## src/rtl/axis_rx_pkt_rr_arb.sv

```systemverilog
// Packet-granular round-robin merge of NUM_PORTS AXI-Stream rx lanes onto one
// core-ingress stream, with oversize truncation and per-port packet counters.
module axis_rx_pkt_rr_arb #(
  parameter int NUM_PORTS = 3,
  parameter int DATA_W    = 64,
  parameter int KEEP_W    = DATA_W / 8,
  parameter int MAX_BEATS = 256,
  parameter int CNT_W     = 16,
  localparam int GW       = $clog2(NUM_PORTS),
  localparam int BW       = (MAX_BEATS > 1) ? $clog2(MAX_BEATS) : 1
) (
  input  logic                          clk,
  input  logic                          rst,
  input  logic [NUM_PORTS*DATA_W-1:0]   s_axis_tdata,
  input  logic [NUM_PORTS*KEEP_W-1:0]   s_axis_tkeep,
  input  logic [NUM_PORTS-1:0]          s_axis_tlast,
  input  logic [NUM_PORTS-1:0]          s_axis_tvalid,
  output logic [NUM_PORTS-1:0]          s_axis_tready,
  output logic [DATA_W-1:0]             m_axis_tdata,
  output logic [KEEP_W-1:0]             m_axis_tkeep,
  output logic                          m_axis_tlast,
  output logic                          m_axis_tvalid,
  input  logic                          m_axis_tready,
  input  logic [NUM_PORTS-1:0]          port_en,
  input  logic                          cnt_clr,
  output logic [GW-1:0]                 grant_id,
  output logic                          busy,
  output logic                          trunc_pulse,
  output logic [NUM_PORTS*CNT_W-1:0]    pkt_cnt
);

  typedef enum logic [1:0] {
    IDLE = 2'd0,
    PASS = 2'd1,
    DROP = 2'd2
  } state_t;

  state_t               state, state_nx;
  logic [GW-1:0]        grant, grant_nx;
  logic [BW-1:0]        beat_cnt, beat_cnt_nx;
  logic                 trunc_q, trunc_nx;
  logic [CNT_W-1:0]     cnt [NUM_PORTS];

  logic [NUM_PORTS-1:0] req;
  logic [NUM_PORTS-1:0] grant_oh;
  logic [NUM_PORTS-1:0] done;
  logic [GW-1:0]        rr_pick;
  logic                 rr_hit;

  logic [DATA_W-1:0]    sel_data;
  logic [KEEP_W-1:0]    sel_keep;
  logic                 sel_last;
  logic                 sel_valid;
  logic                 at_limit;

  logic [NUM_PORTS-1:0] s_ready_c;
  logic [DATA_W-1:0]    m_data_c;
  logic [KEEP_W-1:0]    m_keep_c;
  logic                 m_last_c;
  logic                 m_valid_c;

  assign req      = s_axis_tvalid & port_en;
  assign rr_hit   = |req;
  assign grant_oh = NUM_PORTS'(1) << grant;
  assign at_limit = (beat_cnt == BW'(MAX_BEATS - 1));

  // Granted-port mux.
  always_comb begin
    sel_data  = '0;
    sel_keep  = '0;
    sel_last  = 1'b0;
    sel_valid = 1'b0;
    for (int unsigned i = 0; i < NUM_PORTS; i++) begin
      if (grant == GW'(i)) begin
        sel_data  = s_axis_tdata[i*DATA_W +: DATA_W];
        sel_keep  = s_axis_tkeep[i*KEEP_W +: KEEP_W];
        sel_last  = s_axis_tlast[i];
        sel_valid = s_axis_tvalid[i];
      end
    end
  end

  // Round-robin pick: the requester at the smallest forward distance from the
  // last grant wins (distance NUM_PORTS means the last grantee itself).
  always_comb begin
    int unsigned g;
    int unsigned d;
    int unsigned best;
    g       = 32'(grant);
    best    = NUM_PORTS + 1;
    d       = 0;
    rr_pick = grant;
    for (int unsigned i = 0; i < NUM_PORTS; i++) begin
      d = (i > g) ? (i - g) : (i + NUM_PORTS - g);
      if (req[i] && (d < best)) begin
        best    = d;
        rr_pick = GW'(i);
      end
    end
  end

  always_comb begin
    state_nx    = state;
    grant_nx    = grant;
    beat_cnt_nx = beat_cnt;
    trunc_nx    = 1'b0;
    done        = '0;
    s_ready_c   = '0;
    m_data_c    = '0;
    m_keep_c    = '0;
    m_last_c    = 1'b0;
    m_valid_c   = 1'b0;
    case (state)
      IDLE: begin
        if (rr_hit) begin
          grant_nx    = rr_pick;
          beat_cnt_nx = '0;
          state_nx    = PASS;
        end
      end
      PASS: begin
        m_data_c  = sel_data;
        m_keep_c  = sel_keep;
        m_valid_c = sel_valid;
        m_last_c  = sel_last | at_limit;
        s_ready_c = grant_oh & {NUM_PORTS{m_axis_tready}};
        if (sel_valid && m_axis_tready) begin
          beat_cnt_nx = beat_cnt + BW'(1);
          if (sel_last) begin
            done     = grant_oh;
            state_nx = IDLE;
          end else if (at_limit) begin
            done     = grant_oh;
            trunc_nx = 1'b1;
            state_nx = DROP;
          end
        end
      end
      DROP: begin
        s_ready_c = grant_oh;
        if (sel_valid && sel_last) begin
          state_nx = IDLE;
        end
      end
      default: state_nx = IDLE;
    endcase
  end

  always_ff @(posedge clk) begin
    if (rst) begin
      state    <= IDLE;
      grant    <= GW'(NUM_PORTS - 1);
      beat_cnt <= '0;
      trunc_q  <= 1'b0;
    end else begin
      state    <= state_nx;
      grant    <= grant_nx;
      beat_cnt <= beat_cnt_nx;
      trunc_q  <= trunc_nx;
    end
  end

  // Clear wins over a same-cycle completion; counts stick at all-ones.
  always_ff @(posedge clk) begin
    if (rst || cnt_clr) begin
      for (int unsigned i = 0; i < NUM_PORTS; i++) begin
        cnt[i] <= '0;
      end
    end else begin
      for (int unsigned i = 0; i < NUM_PORTS; i++) begin
        if (done[i] && (cnt[i] != '1)) begin
          cnt[i] <= cnt[i] + CNT_W'(1);
        end
      end
    end
  end

  // Outputs are forced to their reset values for the whole time rst is high,
  // including the cycle before the synchronous reset has taken effect.
  assign s_axis_tready = rst ? '0 : s_ready_c;
  assign m_axis_tdata  = rst ? '0 : m_data_c;
  assign m_axis_tkeep  = rst ? '0 : m_keep_c;
  assign m_axis_tlast  = m_last_c & ~rst;
  assign m_axis_tvalid = m_valid_c & ~rst;
  assign grant_id      = rst ? GW'(NUM_PORTS - 1) : grant;
  assign busy          = (state != IDLE) & ~rst;
  assign trunc_pulse   = trunc_q & ~rst;

  for (genvar i = 0; i < NUM_PORTS; i++) begin : g_cnt
    assign pkt_cnt[i*CNT_W +: CNT_W] = rst ? '0 : cnt[i];
  end

endmodule
```

## config.mk

```make
export PLATFORM = asap7
export DESIGN_NAME = axis_rx_pkt_rr_arb
export DESIGN_NICKNAME = d
export VERILOG_FILES = /design/src/rtl/axis_rx_pkt_rr_arb.sv
export SDC_FILE = /design/constraint.sdc
export NUM_CORES = 1
export LEC_CHECK = 0
export BUFFER_PORTS_ARGS = -buffer_cell BUFx2_ASAP7_75t_R
export CAP_MARGIN = 40
export CORE_ASPECT_RATIO = 0.6
export CORE_UTILIZATION = 48
export CORNER = TC
export CTS_CLUSTER_SIZE = 16
export DETAILED_ROUTE_END_ITERATION = 7
export GPL_ROUTABILITY_DRIVEN = 1
export PLACE_DENSITY = 0.84
export SLEW_MARGIN = 20
export SYNTH_ARGS = -nofsm -noshare
export SYNTH_HDL_FRONTEND = slang
export SYNTH_SLANG_ARGS = --single-unit
```

## constraint.sdc

```tcl
# times in ps, capacitances in fF
create_clock -name clk -period 400 [get_ports clk]
set_input_delay 40 -clock clk [delete_from_list [all_inputs] [get_ports clk]]
set_output_delay 40 -clock clk [all_outputs]
set_load 5 [all_outputs]
```

=== Word-level counts from Yosys, hierarchy flattened ===
Memory sizes are Yosys's and may differ from the RTL's.
Index checks and enable logic that the tools add are counted.

* Output and inout port bits: 129
* Memories: 1
* Word-level logic and storage cells: 123
* Bits in latches: 0
* Memory bits (writable): 48
* Memory bits (read-only): 0
* Input bits: 229
* Register bits after elaboration: 13

* Reductions and logical operators: 19
* Add/subtract/negate cells: 9
* Divide/modulo/power cells: 0
* Order comparisons: 5
* Shift-type cells: 1
* Equality and inequality tests: 12
* Multiplexer cells: 59
* Bitwise operators: 13
* Multipliers: 0

{| class="wikitable"
|+ Memories
! memory !! words !! bits a word !! rd ports !! clocked after Yosys merged registers in !! wr ports !! line !! text
|-
| cnt || 3 || 16 || 3 || 0 || 3 || 42 || <nowiki>logic [CNT_W-1:0] cnt [NUM_PORTS];</nowiki>
|}

{| class="wikitable"
|+ Operators by type and width
! operator !! count
|-
| $mux W64 || 5
|-
| $mux W32 || 4
|-
| $mux W16 || 6
|-
| $lt A32 B32 Y1 || 2
|-
| $mux W8 || 7
|-
| $add A16 B1 Y16 const B || 3
|-
| $ne A16 B16 Y1 const B || 3
|-
| $lt A32 B3 Y1 const B || 1
|-
| $mux W1 || 20
|-
| $mux W2 || 9
|-
| $pmux W8 S2 || 1
|-
| $mux W3 || 5
|-
| $add A8 B1 Y8 const B || 1
|-
| $eq A8 B8 Y1 const B || 1
|-
| $logic_and A1 B1 Y1 || 8
|-
| $sub A3 B2 Y4 const A || 2
|-
| $and A3 B3 Y3 || 2
|-
| $ne A2 B2 Y1 const B || 3
|-
| $pmux W2 S3 || 1
|-
| $pmux W3 S2 || 1
|-
| $reduce_and A3 Y1 || 2
|-
| $sub A2 B2 Y3 const A || 2
|-
| $and A1 B1 Y1 || 4
|-
| $eq A2 B1 Y1 const B || 2
|-
| other kinds (15) || 23
|}

=== Logic depth before layout (Yosys ltp) ===
Gate-level depths: netlist (run 1).

* Word-level depth: 12
* Gate-level depth with buffers: 10
* Depth with buffers taken out: 6

=== Worst setup path before layout (run 1) ===
OpenSTA, ideal clock, no wires.

* Path kind: register -> register
* Start: register beat_cnt[0]
* End: memory cnt[0][11]
* Cell stages (with the launch flop): 11
* Period minus slack after synthesis: 350.9 ps
* Arrival: 330.8 ps
* Slack: 49.1 ps
* Library setup time: 20.2 ps
* Cells stage by stage: DFFHQNx1 -> BUFx6f -> OR5x1 -> BUFx3 -> NOR2x2 -> AOI221x1 -> OR5x1 -> BUFx3 -> BUFx4f -> OAI21x1 -> AND3x2

{| class="wikitable"
|+ RTL lines
! what !! line !! text
|-
| start: declaration || 40 || <nowiki>logic [BW-1:0] beat_cnt, beat_cnt_nx;</nowiki>
|-
| start signal: assignment || 158 || <nowiki>beat_cnt <= beat_cnt_nx;</nowiki>
|-
| end: declaration || 42 ||
|}

=== Final worst setup path (run 1) ===
* Start: register grant[0]
* End: output m_axis_tdata[55]

* Cells in the longest elaborated chain, start to end: 6

{| class="wikitable"
|+ Ends and longest elaborated chain
! what !! line !! text
|-
| start: declaration || 39 || <nowiki>logic [GW-1:0] grant, grant_nx;</nowiki>
|-
| start signal: assignment || 152 || <nowiki>grant <= GW'(NUM_PORTS - 1);</nowiki>
|-
| start signal: assignment || 157 || <nowiki>grant <= grant_nx;</nowiki>
|-
| $logic_not A2 Y1 || 74 || <nowiki>if (grant == GW'(i)) begin</nowiki>
|-
| $mux W64 (2 in a row) || 74 ||
|-
| $mux W64 * || 74 ||
|-
| $mux W64 * || 113 || <nowiki>case (state)</nowiki>
|-
| $mux W64 * || 181 || <nowiki>assign m_axis_tdata = rst ? '0 : m_data_c;</nowiki>
|-
| end: declaration || 19 || <nowiki>output logic [DATA_W-1:0] m_axis_tdata,</nowiki>
|}

Every way passes the cells marked *; elsewhere a longest branch is shown, timed or not.

==> results.md, run 1 <==
* R2R depth at 7
* Worst-skew pair later-pin latency at 64 ps
* Yosys Warn Count at 1
* GRT Resource Usage Total at 13.28%
* I/O pin count at 358
* Tcrit/Tclk final at 99.08%
* Final Skew at 4.142 ps
* Fin. max-slew vios at 0
* Clock-pin slew on the worst setup and hold paths at 22 ps
* Largest net degree at the start of global routing at 74
* Crit. End Element: output pin
* Die footprint at 238.6 sq um
* Max-slew headroom at 45.94%
* Worst slew pin tran at 173.0 ps
* First-pass GRT wire length at 4.007 mm
* Final nets at 1338
* Avg Vias per Cell at 7.452
* RSZ-0062 raised after global routing: false
* Fmax at 2.523 GHz
* Clock root cell: BUFx4
* DR pass1 iterations at 4
* Post-DP Area at 111.5 sq um
* M3 Use GR at 22.25%
* Die height at 12.37 microns
* Yosys top cell by area: DFFHQNx1
* Residual DRC count at 0
* CTS buffer count at 9
* Clock power share at 26.1%
* Mapped Area at 86.05 sq um
* Switching share of total power at 32.44%
* Status: complete, no violations
* Crit-path max cell delay at 71 ps
* Final min period at 396.3 ps
* M4 usage at 9.369%
* TritonCTS clock tree: built
* CP max FO at 70
* Largest cells by area after synthesis: DFFHQNx1, AND2x2, AO22x1
* Hold path depth at 2
* Layout area overhead at 32.11%
* Post-Syn Nets at 1009
* Worst hold path class: in -> reg
* Register area at 17.82 sq um
* Critical Path, Cell by Cell: INVx2, BUFx6f, AO21x1, AO22x1, AND2x2, BUFx2
* Syn Inst Count at 780
* Overflow left after global routing at 0
* Total number of vias at 8868
* Final setup TNS at 0 ps
* Final hold slack at 7.112 ps
* Placeable Area at 176.7 sq um
* Syn_area_per_cell at 0.1103 sq um
* Layout cell share with drive strength beyond 1 at 56.46%
* Worst VDD drop at 1.993 mV
* Leakage power at 106.4 nW
* Post-route ant nets at 0
* Number of global-route vias before repair at 8073
* Diodes inserted at 0
* FP Rows at 38
* Busiest grt layer: M2
* Gate power share at 40.2%
* Max-cap viol count at 0
* Post-route cell area at 113.7 sq um
* Most common cell after layout, fill and taps aside: BUFx2
* Port bufs at 357
* Slowest stage cell, crit path: DFFHQNx2
* Setup violators final at 0
* Netlist cell types at 33
* Non-filler cells in the finished layout at 1190
* M2 GRT Util at 27.12%
* Initial core utilization at 48.69%
* Startpoint types: flop
* GPL Wtd Cong at 0.6150
* H-tree depth reported by CTS at 3
* Post-DR wirelength/cell at 2.276 microns
* Multi-input logic area at 61.50 sq um
* Detailed Place HPWL at 2.185 mm
* # hold bufs at CTS at 0
* Pint at 0.3672 mW
* PD cells at 4782 mW/mm^2
* # fillers at 1012
* Placed cell count at 1170
* Arr. time, crit path at 356 ps
* Net Switching at 0.1763 mW
* Sequential fraction of design power at 33.7%
* Initial drt markers at 269
* CP required at 360 ps
* Most frequent cells in the layout: BUFx2, AND2x2, AO21x1
* Die width at 19.29 microns
* Top-area cell type share of the netlist area at 20.67%
* Hold Fails Final Rpt at 0
* Final WL at 2.709 mm
* Clk buf depth at 2
* Critical path class: reg -> out
* Sequential area share after synthesis at 20.67%
* Clk sinks at 61
* Yosys reg bits at 61
worst max-delay path: cells and delay by family (launching register included):
kind | cells | cell delay (ps)
AOI/OAI and AO/OA | 2 | 77
buffers and inverters | 3 | 91
DFF | 1 | 71
and+or+nand+nor | 1 | 20
state kept, by name, summed over array words and instances, names as in the netlist:
| register | cells |
|---|---|
| cnt | 48 |
| beat_cnt | 8 |
| grant | 2 |
| state | 2 |
| trunc_q | 1 |
Yosys cell counts:
cell / n
AND2x2: 162
AND3x1: 23
AND3x2: 3
AND4x1: 6
AND5x1: 5
AO21x1: 97
AO221x1: 2
AO222x2: 1
AO22x1: 74
AO31x2: 7
AO33x2: 1
AOI211x1: 6
AOI21x1: 8
AOI221x1: 1
BUFx2: 60
BUFx3: 3
BUFx4f: 1
BUFx6f: 1
DFFHQNx1: 61
INVx1: 43
NAND2x1: 15
NOR2x1: 68
NOR2x2: 1
NOR3x1: 2
OA211x2: 18
OA21x2: 16
OAI21x1: 18
OR2x2: 12
OR3x1: 34
OR4x1: 17
OR5x1: 9
XNOR2x2: 3
XOR2x2: 2
logic make-up after synthesis:
family,synth area share [%]
xor gates and xnor gates,0.9319
DFF,20.67
buffers and inverters,7.879
and+or+nand+nor,37.44
AOI/OAI and AO/OA,33.07
final cells by class:
class	instances	share of cell area, %
Timing Repair Buffer	383	25.05
Multi-Input combinational cell	611	54.10
Inverter	43	1.667
Clock buffer	14	1.436
Sequential cell	61	15.67
Clock inverter	2	0.1283
Tap cell	76	1.949
power groups by stage:
| stage | Clock (mW) | Sequential [mW] | Combinational [mW] |
|---|---|---|---|
| after floorplan | 0 | 0.190 | 0.154 |
| after global placement | 0 | 0.191 | 0.214 |
| after detailed placement | 0 | 0.191 | 0.215 |
| after CTS | 0.142 | 0.184 | 0.216 |
| after global routing | 0.148 | 0.183 | 0.226 |
| final | 0.142 | 0.183 | 0.218 |
stage by stage:
| step | worst slack, ps | power [mW] | utilization (%) |
|---|---|---|---|
| after global routing | 2.421 | 0.5581 | 64.32 |
| after floorplan | 49.06 | 0.3441 | - |
| after CTS | 3.357 | 0.5417 | 64.11 |
| final | 3.677 | 0.5437 | 64.32 |
| after global placement | 40.65 | 0.4048 | 63.08 |
| after detailed placement | 34.54 | 0.4062 | 63.08 |
final timing paths:
check	endpoint	slack, ps	startpoint
max	m_axis_tdata[55]	4	grant[0]
max reg2reg	cnt[0][37]	28	beat_cnt[1]
min	trunc_q	7	m_axis_tready
min reg2reg	cnt[0][31]	60	cnt[0][31]
layer usage:
layer / part of all wire (%) / wire length, microns
M6: 0 / 0
M2: 31 / 829
M4: 19 / 506
M5: 9.7 / 262
M7: 0 / 0
M3: 41 / 1111
repair_timing:
action,CTS,global route
gates resized for setup,3,2
pin swaps,0,0
endpoints found under the setup margin,70,63
setup buffers,0,4
(Power assumes the default switching activity.)
==> inputs of run 2 (changes only) <==
--- a/config.mk
+++ b/config.mk
@@ -7,13 +7,15 @@
 export LEC_CHECK = 0
 export BUFFER_PORTS_ARGS = -buffer_cell BUFx2_ASAP7_75t_R
 export CAP_MARGIN = 40
+export CELL_PAD_IN_SITES_DETAIL_PLACEMENT = 1
+export CELL_PAD_IN_SITES_GLOBAL_PLACEMENT = 1
 export CORE_ASPECT_RATIO = 0.6
-export CORE_UTILIZATION = 48
+export CORE_UTILIZATION = 34
 export CORNER = TC
 export CTS_CLUSTER_SIZE = 16
 export DETAILED_ROUTE_END_ITERATION = 7
 export GPL_ROUTABILITY_DRIVEN = 1
-export PLACE_DENSITY = 0.84
+export PLACE_DENSITY = 0.93
 export SLEW_MARGIN = 20
 export SYNTH_ARGS = -nofsm -noshare
 export SYNTH_HDL_FRONTEND = slang
==> results.md, run 2 (synthesized netlist as in run 1, its figures left out) <==
* Setup ws final at 11.10 ps (+7.426 ps)
* Total number of vias at 8901 (+0.37%)
* Die height at 14.32 microns (+16%)
* CP required at 360 ps (about the same)
* Worst hold path class: in -> reg
* Largest net degree at the start of global routing at 69 (-6.8%)
* Final nets at 1338 (unchanged)
* # hold bufs at CTS at 0 (unchanged)
* Clock root cell: BUFx4
* Worst VDD drop at 1.689 mV (-15%)
* Post-DP Area at 112.3 sq um (+0.71%)
* Post-route ant nets at 0 (unchanged)
* Fin. max-slew vios at 0 (unchanged)
* Final setup TNS at 0 ps (unchanged)
* Layout area overhead at 32.94%
* Clk buf depth at 2 (unchanged)
* Pre-CTS WS at 31.43 ps (-3.106 ps)
* Max FFs per register at 48 (unchanged)
* Port bufs at 357 (unchanged)
* CTS buffer count at 9 (unchanged)
* Detailed Place HPWL at 2.506 mm (+15%)
* Max-cap viol count at 0 (unchanged)
* Final WL at 3.089 mm (+14%)
* Initial drt markers at 181 (-33%)
* DR pass1 iterations at 4 (unchanged)
* First-pass GRT wire length at 4.574 mm (+14%)
* GRT Resource Usage Total at 11.10% (-2.2 points)
* Post-DR wirelength/cell at 2.568 microns (+13%)
* Die footprint at 322.8 sq um (+35%)
* Final min period at 388.9 ps (-7.426 ps)
* Diodes inserted at 0 (unchanged)
* Overflow left after global routing at 0 (unchanged)
* Fmax at 2.571 GHz (+1.9%)
* Crit. End Element: output pin
* Most frequent cells in the layout: BUFx2, AND2x2, AO21x1
* FP Rows at 45 (+18%)
* Slowest stage cell, crit path: DFFHQNx2
* Leakage power at 107.1 nW (+0.70%)
* Die width at 22.54 microns (+17%)
* Final Skew at 4.128 ps (-0.01346 ps)
* Initial core utilization at 34.61% (-14 points)
* Layout cell share with drive strength beyond 1 at 56.51% (about the same)
* Worst-skew pair later-pin latency at 63 ps (about the same)
* Post-route cell area at 114.4 sq um (+0.63%)
* Startpoint types: flop
* CP max FO at 68 (-2.9%)
* TritonCTS clock tree: built
* I/O pin count at 358 (unchanged)
* Arr. time, crit path at 349 ps (-7 ps)
* RSZ-0062 raised after global routing: false
* Status: complete, no violations
* Worst slew pin tran at 140.1 ps (-32.92 ps)
* Placeable Area at 248.7 sq um (+41%)
* Register bank with the most flops: cnt
* Residual DRC count at 0 (unchanged)
* Avg Vias per Cell at 7.399 (-0.71%)
* Hold Fails Final Rpt at 0 (unchanged)
* Crit-path max cell delay at 69 ps (-2 ps)
* Max-slew headroom at 56.22% (+10 points)
* Critical path class: reg -> out
* Tcrit/Tclk final at 97.22% (-1.9 points)
* Critical Path, Cell by Cell: BUFx3, AND2x4, BUFx10, AO22x1, AND2x2, BUFx2
* Clk sinks at 61 (unchanged)
* Top Registers: cnt: 48 flops, beat_cnt: 8 flops
* Setup violators final at 0 (unchanged)
* H-tree depth reported by CTS at 3 (unchanged)
* PD cells at 4749 mW/mm^2 (-0.69%)
* Number of global-route vias before repair at 8596 (+6.5%)
* Clock-pin slew on the worst setup and hold paths at 20 ps (-2 ps)
* Most common cell after layout, fill and taps aside: BUFx2
* GPL Wtd Cong at 0.6083 (-1.1%)
[run 2: cell count changes in the layout (fill, tap and decap cells not counted), sizes merged]
cell / before / now
BUF: 397 / 398
INV: 45 / 43
[run 2: area by class of cell]
cell class | count | area, sq um
fillers | 1818 | 134.3
clock buffers | 15 | 1.662
inverters | 43 | 1.895
repair buffers | 383 | 28.82
flip-flops and latches | 61 | 17.82
well taps | 90 | 2.624
multi-input cells | 611 | 61.57
[run 2: critical path, delay by kind of cell (launching register included)]
family,cells,cell delay (ps)
buffers and inverters,3,96
DFF,1,69
and+or+nand+nor,2,54
AOI/OAI and AO/OA,1,45
[run 2: worst paths after layout]
path	start	endpoint	slack, ps	cells past startpoint
min	m_axis_tready	trunc_q	9	2
max reg2reg	beat_cnt[2]	cnt[0][10]	27	7
max	grant[0]	m_axis_tdata[33]	11	6
min reg2reg	cnt[0][31]	cnt[0][31]	59	1
[run 2: power breakdown]
| group | switching (mW) | internal (mW) | leakage [nW] | total, mW |
|---|---|---|---|---|
| Combinational | 0.111 | 0.112 | 91.6 | 0.223 |
| Sequential | 0.00148 | 0.181 | 13.5 | 0.183 |
| Clock | 0.0641 | 0.0729 | 2.03 | 0.137 |
| Total | 0.176 | 0.367 | 107 | 0.543 |
[run 2: per-layer routing]
layer / routed length, microns / GRT usage (%)
M6: 5 / 0.2161
M3: 1253 / 18.64
M2: 1108 / 24.22
M4: 446 / 6.225
M5: 274 / 5.789
M7: 0 / 0
[run 2: metrics by stage]
step | hold slack, ps | util (%) | total power, mW | instances
5_1_grt | 6.291 | 46.00 | 0.5591 | 1203
4_1_cts | 8.109 | 45.82 | 0.5413 | 1202
3_3_place_gp | 58.42 | 45.15 | 0.4081 | 1187
6_report | 9.147 | 46.00 | 0.5433 | 1203
2_1_floorplan | 46.75 | - | 0.3441 | 780
3_5_place_dp | 59.23 | 45.15 | 0.4107 | 1187
[run 2: repair_timing]
action | CTS | global route
cloned | 0 | 0
setup buffers | 0 | 0
pin swaps | 0 | 1
setup endpoints to repair | 1 | 67
resized for setup | 1 | 4
==> inputs of run 3 (changes only) <==
--- a/config.mk
+++ b/config.mk
@@ -10,12 +10,14 @@
 export CELL_PAD_IN_SITES_DETAIL_PLACEMENT = 1
 export CELL_PAD_IN_SITES_GLOBAL_PLACEMENT = 1
 export CORE_ASPECT_RATIO = 0.6
+export CORE_MARGIN = 1
 export CORE_UTILIZATION = 34
 export CORNER = TC
 export CTS_CLUSTER_SIZE = 16
 export DETAILED_ROUTE_END_ITERATION = 7
 export GPL_ROUTABILITY_DRIVEN = 1
 export PLACE_DENSITY = 0.93
+export REMOVE_ABC_BUFFERS = 1
 export SLEW_MARGIN = 20
 export SYNTH_ARGS = -nofsm -noshare
 export SYNTH_HDL_FRONTEND = slang
==> results.md, run 3 (synthesized netlist as in run 1, its figures left out) <==
* First-pass GRT wire length at 4.571 mm (about the same)
* Max-cap viol count at 0 (unchanged)
* Residual DRC count at 0 (unchanged)
* Register area at 17.82 sq um (unchanged)
* Most common cell after layout, fill and taps aside: BUFx2
* Max-slew headroom at 52.96% (-3.3 points)
* Die width at 22.54 microns (unchanged)
* GPL Wtd Cong at 0.6282 (+3.3%)
* Tcrit/Tclk final at 97.96% (+0.73 points)
* Worst hold path class: in -> reg
* Initial core utilization at 34.61% (unchanged)
* Final min period at 391.8 ps (+2.938 ps)
* Critical path class: reg -> out
* Die height at 14.32 microns (unchanged)
* Crit path launch: state[0]
* # hold bufs at CTS at 0 (unchanged)
* R2R depth at 7 (unchanged)
* Overflow left after global routing at 0 (unchanged)
* Hold Fails Final Rpt at 0 (unchanged)
* Post-route ant nets at 0 (unchanged)
* Initial drt markers at 201 (+11%)
* Total number of vias at 8945 (+0.49%)
* Detailed Place HPWL at 2.439 mm (-2.7%)
* Worst VDD drop at 2.987 mV (+77%)
* Worst slew pin tran at 150.5 ps (+10.43 ps)
* Worst reg2reg path startpoint: beat_cnt[1]
* CP required at 360 ps (about the same)
* Die footprint at 322.8 sq um (unchanged)
* Crit-path max cell delay at 76 ps (+7 ps)
* GRT Resource Usage Total at 11.02% (-0.077 points)
* DR pass1 iterations at 4 (unchanged)
* Arr. time, crit path at 352 ps (+3 ps)
* Clock root cell: BUFx4
* Final Skew at 4.871 ps (+0.7433 ps)
* Clk sinks at 61 (unchanged)
* I/O pin count at 358 (unchanged)
* Setup ws final at 8.165 ps (-2.938 ps)
* Critical Path, Cell by Cell: INVx1, AND3x1, BUFx6f, AND2x2, BUFx2
* Top Registers: cnt: 48 flops, beat_cnt: 8 flops
* Clock-pin slew on the worst setup and hold paths at 23 ps (+3 ps)
* Register bank with the most flops: cnt
* Slowest stage cell, crit path: DFFHQNx1
* Number of global-route vias before repair at 8655 (+0.69%)
* Diodes inserted at 0 (unchanged)
* End of the critical path: m_axis_tkeep[2]
* CP Depth at 5 (-1)
* Layout cell share with drive strength beyond 1 at 56.18% (-0.34 points)
* PD cells at 5368 mW/mm^2 (+13%)
* TritonCTS clock tree: built
* Leakage power at 107.9 nW (+0.70%)
* H-tree depth reported by CTS at 3 (unchanged)
* Reg2reg end: cnt[0][7]
* Pwr Total at 0.6163 mW (+13%)
* Buffers and inverters on the worst path at 3 (unchanged)
* Pre-CTS WS at 24.60 ps (-6.827 ps)
* Final WL at 3.048 mm (-1.3%)
* Largest net degree at the start of global routing at 83 (+20%)
* Fin. max-slew vios at 0 (unchanged)
* Most frequent cells in the layout: BUFx2, AND2x2, AO21x1
* Max FFs per register at 48 (unchanged)
* Fmax at 2.552 GHz (-0.75%)
* # fillers at 1849 (+1.7%)
* Avg Vias per Cell at 7.460 (+0.83%)
* Clk buf depth at 2 (unchanged)
* Setup violators final at 0 (unchanged)
* Multi-input logic area at 61.48 sq um (-0.14%)
* Post-DR wirelength/cell at 2.542 microns (-1.0%)
* CP max FO at 75 (+10%)
* Port bufs at 357 (unchanged)
* Status: complete, no violations
* Crit. End Element: output pin
* Layout area overhead at 33.41%
* Startpoint types: flop
* Worst-skew pair later-pin latency at 64 ps (about the same)
* Reg-to-reg slack, setup at 22 ps (-5 ps)
* RSZ-0062 raised after global routing: false
* FP Rows at 45 (unchanged)
* Crit-path leading delay family: buffers and inverters
* CTS buffer count at 9 (unchanged)
* Placeable Area at 248.7 sq um (unchanged)
* Final nets at 1333 (-0.37%)
[run 3: changes by cell type in the layout (fill, tap and decap cells not counted)]
cell,before,now
AND2x2,161,162
AND2x4,1,0
AO22x1,72,74
AO22x2,2,0
BUFx10,3,2
BUFx16f,1,0
BUFx2,360,357
BUFx24,0,3
BUFx3,21,16
BUFx6f,3,5
INVx3,0,1
[run 3: what timing repair did]
item,in CTS,in global routing
cloned,0,0
endpoints found under the hold margin,0,0
setup buffers,0,1
setup endpoints to repair,72,72
resized for setup,4,4
[run 3: worst min path at each step]
| stage | end | cells after the start | slack, ps | from |
|---|---|---|---|---|
| after floorplan | beat_cnt[4] | 1 | 35 | rst |
| after global placement | cnt[0][31] | 1 | 59 | cnt[0][31] |
| after detailed placement | cnt[0][31] | 1 | 59 | cnt[0][31] |
| after CTS | state[1] | 2 | 4 | rst |
| after global routing | trunc_q | 2 | 3 | m_axis_tready |
| final | trunc_q | 2 | 5 | m_axis_tready |
[run 3: final cells by class]
cell class	instances	area share, %
multi-input cells	611	53.56
repair buffers	378	24.52
flip-flops and latches	61	15.52
clock buffers	15	2.400
well taps	90	2.286
inverters	43	1.651
clock inverters	1	0.06350
[run 3: report_power, final]
part / leakage (nW) / switching, mW / internal, mW
Combinational: 90.4 / 0.110 / 0.110
Sequential: 13.5 / 0.00167 / 0.181
Clock: 4.05 / 0.0729 / 0.141
[run 3: routing by layer]
layer | global-route usage, % | vias up | share of wire (%) | wire (microns)
M1 | - | 3399 | - | -
M2 | 24.78 | 4566 | 36 | 1110
M3 | 18.45 | 706 | 40 | 1229
M4 | 5.151 | 272 | 14 | 413
M5 | 6.227 | 2 | 9.7 | 295
M6 | 0 | 0 | 0 | 0
M7 | 0 | - | 0 | 0
[run 3: through the flow]
stage | instance area [sq um] | instances | TNS [ps] | utilization [%] | hold slack (ps)
CTS | 114.6 | 1198 | 0 | 46.10 | 4.303
finish | 114.8 | 1199 | 0 | 46.17 | 4.644
global route | 114.8 | 1199 | 0 | 46.17 | 2.536
detailed placement | 111.8 | 1182 | 0 | 44.95 | 59.35
floorplan | 81.15 | 715 | -38337 | - | 34.71
global placement | 111.8 | 1182 | 0 | 44.95 | 58.77
